### config.mk
export PLATFORM = asap7
export DESIGN_NAME = range_stats_tracker
export DESIGN_NICKNAME = d
export VERILOG_FILES = /design/src/rtl/range_stats_tracker.sv
export SDC_FILE = /design/constraint.sdc
export NUM_CORES = 1
export LEC_CHECK = 0
export ABC_CLOCK_PERIOD_IN_PS = 1410
export BUFFER_PORTS_ARGS = -buffer_cell BUFx2_ASAP7_75t_R
export CORE_MARGIN = 2.5
export CORE_UTILIZATION = 45
export CORNER = TC
export DETAILED_ROUTE_END_ITERATION = 8
export SYNTH_ARGS = -nofsm -noshare
export SYNTH_HDL_FRONTEND = slang
export SYNTH_SLANG_ARGS = --single-unit
### constraint.sdc
# times in ps, capacitances in fF
create_clock -name clock -period 1410 [get_ports clock]
set_input_delay 70.5 -clock clock [delete_from_list [all_inputs] [get_ports clock]]
set_output_delay 70.5 -clock clock [all_outputs]
set_load 2 [all_outputs]
### src/rtl/range_stats_tracker.sv
// range_stats_tracker
//   Measurement core: tracks min/max and a saturating sample count over a
//   go/finish-delimited window of qualified samples, then latches a
//   mode-selected result (range, min, max, midpoint) with a valid flag.
//   Protocol faults are reported as a sticky 2-bit error code.
//
// Ports
//   clock        system clock, all state on rising edge
//   reset        synchronous, active-high reset
//   data_in      unsigned sample, qualified by data_valid
//   data_valid   sample qualifier
//   go           start / restart a window
//   finish       close the window and latch the result
//   mode         result select: 00 range, 01 min, 10 max, 11 midpoint
//   result       latched result
//   result_valid high while result holds a completed measurement
//   count        samples in current/last window (saturating)
//   busy         high while a window is open
//   error        00 none, 01 go+finish, 10 finish without go, 11 empty window
module range_stats_tracker #(
  parameter int WIDTH     = 16,
  parameter int CNT_WIDTH = 8
) (
  input  logic                 clock,
  input  logic                 reset,
  input  logic [WIDTH-1:0]     data_in,
  input  logic                 data_valid,
  input  logic                 go,
  input  logic                 finish,
  input  logic [1:0]           mode,
  output logic [WIDTH-1:0]     result,
  output logic                 result_valid,
  output logic [CNT_WIDTH-1:0] count,
  output logic                 busy,
  output logic [1:0]           error
);

  typedef enum logic [1:0] {S_IDLE, S_RUN, S_DONE} state_t;

  localparam logic [CNT_WIDTH-1:0] CNT_MAX   = '1;
  localparam logic [1:0]           E_NONE    = 2'b00;
  localparam logic [1:0]           E_GOFIN   = 2'b01;
  localparam logic [1:0]           E_NOGO    = 2'b10;
  localparam logic [1:0]           E_EMPTY   = 2'b11;

  state_t               r_state;
  logic [WIDTH-1:0]     r_min, r_max, r_result;
  logic                 r_valid;
  logic [CNT_WIDTH-1:0] r_count;
  logic [1:0]           r_error;

  // Effective window statistics including this cycle's sample (if any).
  logic [WIDTH-1:0]     w_min, w_max, w_range, w_mid, w_sel;
  logic [CNT_WIDTH-1:0] w_cnt;

  always_comb begin
    w_min = r_min;
    w_max = r_max;
    w_cnt = r_count;
    if (data_valid) begin
      if (r_count == '0) begin
        w_min = data_in;
        w_max = data_in;
      end else begin
        if (data_in < r_min) w_min = data_in;
        if (data_in > r_max) w_max = data_in;
      end
      if (r_count != CNT_MAX) w_cnt = r_count + 1'b1;
    end
  end

  // max >= min always, so min + (max-min)/2 equals floor((min+max)/2)
  // without needing a WIDTH+1 bit adder.
  assign w_range = w_max - w_min;
  assign w_mid   = w_min + (w_range >> 1);

  always_comb begin
    w_sel = w_range;
    case (mode)
      2'b00: w_sel = w_range;
      2'b01: w_sel = w_min;
      2'b10: w_sel = w_max;
      2'b11: w_sel = w_mid;
      default: w_sel = w_range;
    endcase
  end

  always_ff @(posedge clock) begin
    if (reset) begin
      r_state  <= S_IDLE;
      r_min    <= '0;
      r_max    <= '0;
      r_count  <= '0;
      r_result <= '0;
      r_valid  <= 1'b0;
      r_error  <= E_NONE;
    end else if (go && finish) begin
      // fault: samples dropped, result and count held
      r_error <= E_GOFIN;
      r_state <= S_IDLE;
      r_valid <= 1'b0;
    end else if (go) begin
      r_state <= S_RUN;
      r_valid <= 1'b0;
      r_error <= E_NONE;
      if (data_valid) begin
        r_min   <= data_in;
        r_max   <= data_in;
        r_count <= {{(CNT_WIDTH-1){1'b0}}, 1'b1};
      end else begin
        r_min   <= '0;
        r_max   <= '0;
        r_count <= '0;
      end
    end else if (finish) begin
      if (r_state == S_RUN) begin
        r_min   <= w_min;
        r_max   <= w_max;
        r_count <= w_cnt;
        if (w_cnt == '0) begin
          r_state <= S_IDLE;
          r_error <= E_EMPTY;
        end else begin
          r_state  <= S_DONE;
          r_result <= w_sel;
          r_valid  <= 1'b1;
        end
      end else begin
        r_error <= E_NOGO;
      end
    end else if (r_state == S_RUN) begin
      r_min   <= w_min;
      r_max   <= w_max;
      r_count <= w_cnt;
    end
  end

  assign result       = r_result;
  assign result_valid = r_valid;
  assign count        = r_count;
  assign busy         = (r_state == S_RUN);
  assign error        = r_error;

endmodule

==> flow_summary.ini <==
[sta]
finalCriticalPeriod_ps = 963
finalSetupTns_ps = 0
post-route-period-util = 0.683
fmax_ghz = 1.04
slew_violations = 0
rsz0062_at_grt = no
whs_ps = 48.2
setup_viol = 0
worst_slew_pin_slew_ps = 210
setup_ws_ps = 447
clock_skew_ps = 4.93
slew_headroom = 0.345
final_hold_viol_count = 0

[detailed_routing]
num_vias = 8820
postRouteAntennaNets = 0
drc = 0
post_drt_wl_per_cell_um = 2.71
dr.pass1.iters = 4
drt_iter0_markers = 193
wl_mm = 2.82
avgViaCountPerCell = 8.49

[layout]
layout.nets = 945
syn2layout_area_growth_pct = 3.68
fillers = 1312
utilization = 0.477
finish.instance_area_um2 = 115
final_layout_size_suffix_gt1_frac = 0.424
n_antenna_cell = 0

[synthesis]
synth.area.top_cells = DFFHQNx1 (16%), OA211x2 (6.5%), OA21x2 (5.5%)
ys_ff_latch = 61
yosysTopAreaCellShare = 0.161
ys_seq_area_frac = 0.161
avgSynthCellArea_um2 = 0.121
yosysTopAreaCell = DFFHQNx1
ys_warn_count = 1
synth_area_um2 = 111
synth.net_count = 940
synth_cell_types = 52
syn-instance-count = 915

[worst_setup_path]
slowest_stage = NAND2x1
arrival_ps = 1011
rr_startpoint = r_min[15]
cp_slowest_stage_delay_ps = 97
r2r_end = result[13]
crit_path_start = r_min[15]
critPathMaxFanout = 20
worstSetupPathType = reg2reg
ff2ff_setup_slack_ps = 447
reg2regPathDepth = 25
cp-end-kind = flop
crit_top_cell = OA211x2
required_ps = 1458
crit_path_start_kind = flop

[die]
pin_count = 51
die_w_um = 20.7
placementRows = 57
start_util = 0.461
core_um2 = 240
fp.dieH_um = 20.7
dieArea_um2 = 428

[clock_tree]
cts_tree = done
clk_latency_ps = 65
max-clock-path-buffers = 2
cts_root_buf = BUFx4
cts_setup_buffers = 0
path_clk_slew_ps = 22
ctsHoldBuffers = 0
clock-sinks = 61
htree_levels = 3
cts_resized = 0
cts_buffers = 9

[placement]
place_area_um2 = 113
pre_cts_ws_ps = 424
hpwl_mm = 2.17
gp_congestion = 0.598
io_buffer_count = 50

[pwr]
power.density_nw_per_um2 = 2430
p_leak_nw = 91.8
power_frac_comb = 0.628
power.share.clock = 0.162
peakVddDrop_mv = 1.04
switchingPower_mw = 0.114
internal_power_mw = 0.165
power_frac_seq = 0.210
p_sw_frac = 0.407

[hold_path]
hp-class = in2reg
holdPathStages = 4
min_from = finish
hold_end = r_min[15]

[grt]
grt_max_degree = 41
overflow = 0
grt_pass1_vias = 7745
grt_pass1_wl_mm = 4.28
track_usage = 0.0765

[status]
status = completed

[flow_run]
drv_cap = 0
-- cell families (layout without fill, tap and decap cells) --
| family | after synthesis | in the layout | synth area share |
|---|---|---|---|
| fa+ha+maj | 28 | 28 | 0.0345 |
| buf+inv | 122 | 132 | 0.0704 |
| simple gates | 296 | 296 | 0.251 |
| xor+xnor | 54 | 54 | 0.0796 |
| flops | 61 | 61 | 0.161 |
| compound gates | 354 | 354 | 0.404 |
-- layer usage --
layer | part of all wire | routed length [um] | GRT usage
M2 | 0.43 | 1200 | 0.192
M3 | 0.45 | 1270 | 0.143
M4 | 0.099 | 279 | 0.0215
M5 | 0.021 | 60 | 0.0146
M6 | 0 | 0 | 0
M7 | 0 | 0 | 0
-- layout by cell type, fill, tap and decap left out, types with 36 or more instances in the layout --
cell type,count
INVx1,63
NAND2x1,62
OA211x2,62
DFFHQNx1,61
OA21x2,60
AO21x1,56
BUFx2,53
AND2x2,52
OAI21x1,38
OR2x2,36
-- how the worst max path moves through the flow --
| stage | to | slack [ps] | depth (start not counted) |
|---|---|---|---|
| finish | result[13] | 447 | 25 |
| global route | result[13] | 412 | 25 |
| CTS | result[13] | 453 | 25 |
| detailed placement | result[15] | 424 | 25 |
| global placement | result[15] | 436 | 25 |
| floorplan | result[13] | 591 | 27 |
-- critical path, delay by kind of cell, from the launching register on --
family	cells	cell delay, ps
AOI/OAI and AO/OA	14	456
and+or+nand+nor	3	155
adders and majority gates	4	136
DFF	1	72
buffers and inverters	2	64
xor gates and xnor gates	2	56
-- registers in the layout, indices dropped and copies added, names as in the netlist --
signal and count:
result_valid 1, r_state 2, r_min 16, result 16, r_max 16, count 8, error 2
-- cells in the mapped netlist, drive strengths merged --
master   n
AND2    52
AND3    24
AND4    12
AND5     6
AO21    59
AO211   10
AO22    10
AO221   14
AO222    2
AO31     1
AO32     4
AO33     1
AOI21   21
AOI211  33
AOI22    6
AOI221   6
BUF     57
DFFHQN  61
FA       2
INV     65
MAJ     26
NAND2   62
NAND3    5
NOR2    35
NOR3     4
OA21    60
OA211   62
OA22    11
OA221    1
OA222    1
OA31     6
OA33     1
OAI21   38
OAI22    7
OR2     36
OR3     36
OR4     19
OR5      5
XNOR2   38
XOR2    16
-- cell type report --
cell class              count  area [um2]  area share
multi-input cells         732        85.0       0.742
flip-flops and latches     61        17.8       0.155
repair buffers             51        3.73      0.0325
well taps                 114        3.32      0.0290
inverters                  65        2.87      0.0250
clock buffers              14        1.78      0.0155
clock inverters             2       0.146     0.00127
-- power by group through the flow --
stage          Clock (mW)  Sequential (mW)  Combinational [mW]
2_1_floorplan           0           0.0598               0.161
3_3_place_gp            0           0.0606               0.174
3_5_place_dp            0           0.0606               0.175
4_1_cts            0.0457           0.0585               0.175
5_1_grt            0.0475           0.0587               0.183
6_report           0.0452           0.0585               0.175
-- per-stage QoR --
| step | total power, mW | std cells |
|---|---|---|
| floorplan | 0.221 | 915 |
| global placement | 0.235 | 1023 |
| detailed placement | 0.235 | 1023 |
| CTS | 0.279 | 1039 |
| global route | 0.289 | 1039 |
| finish | 0.279 | 1039 |
Note: power is estimated with default switching activity, not from simulation.
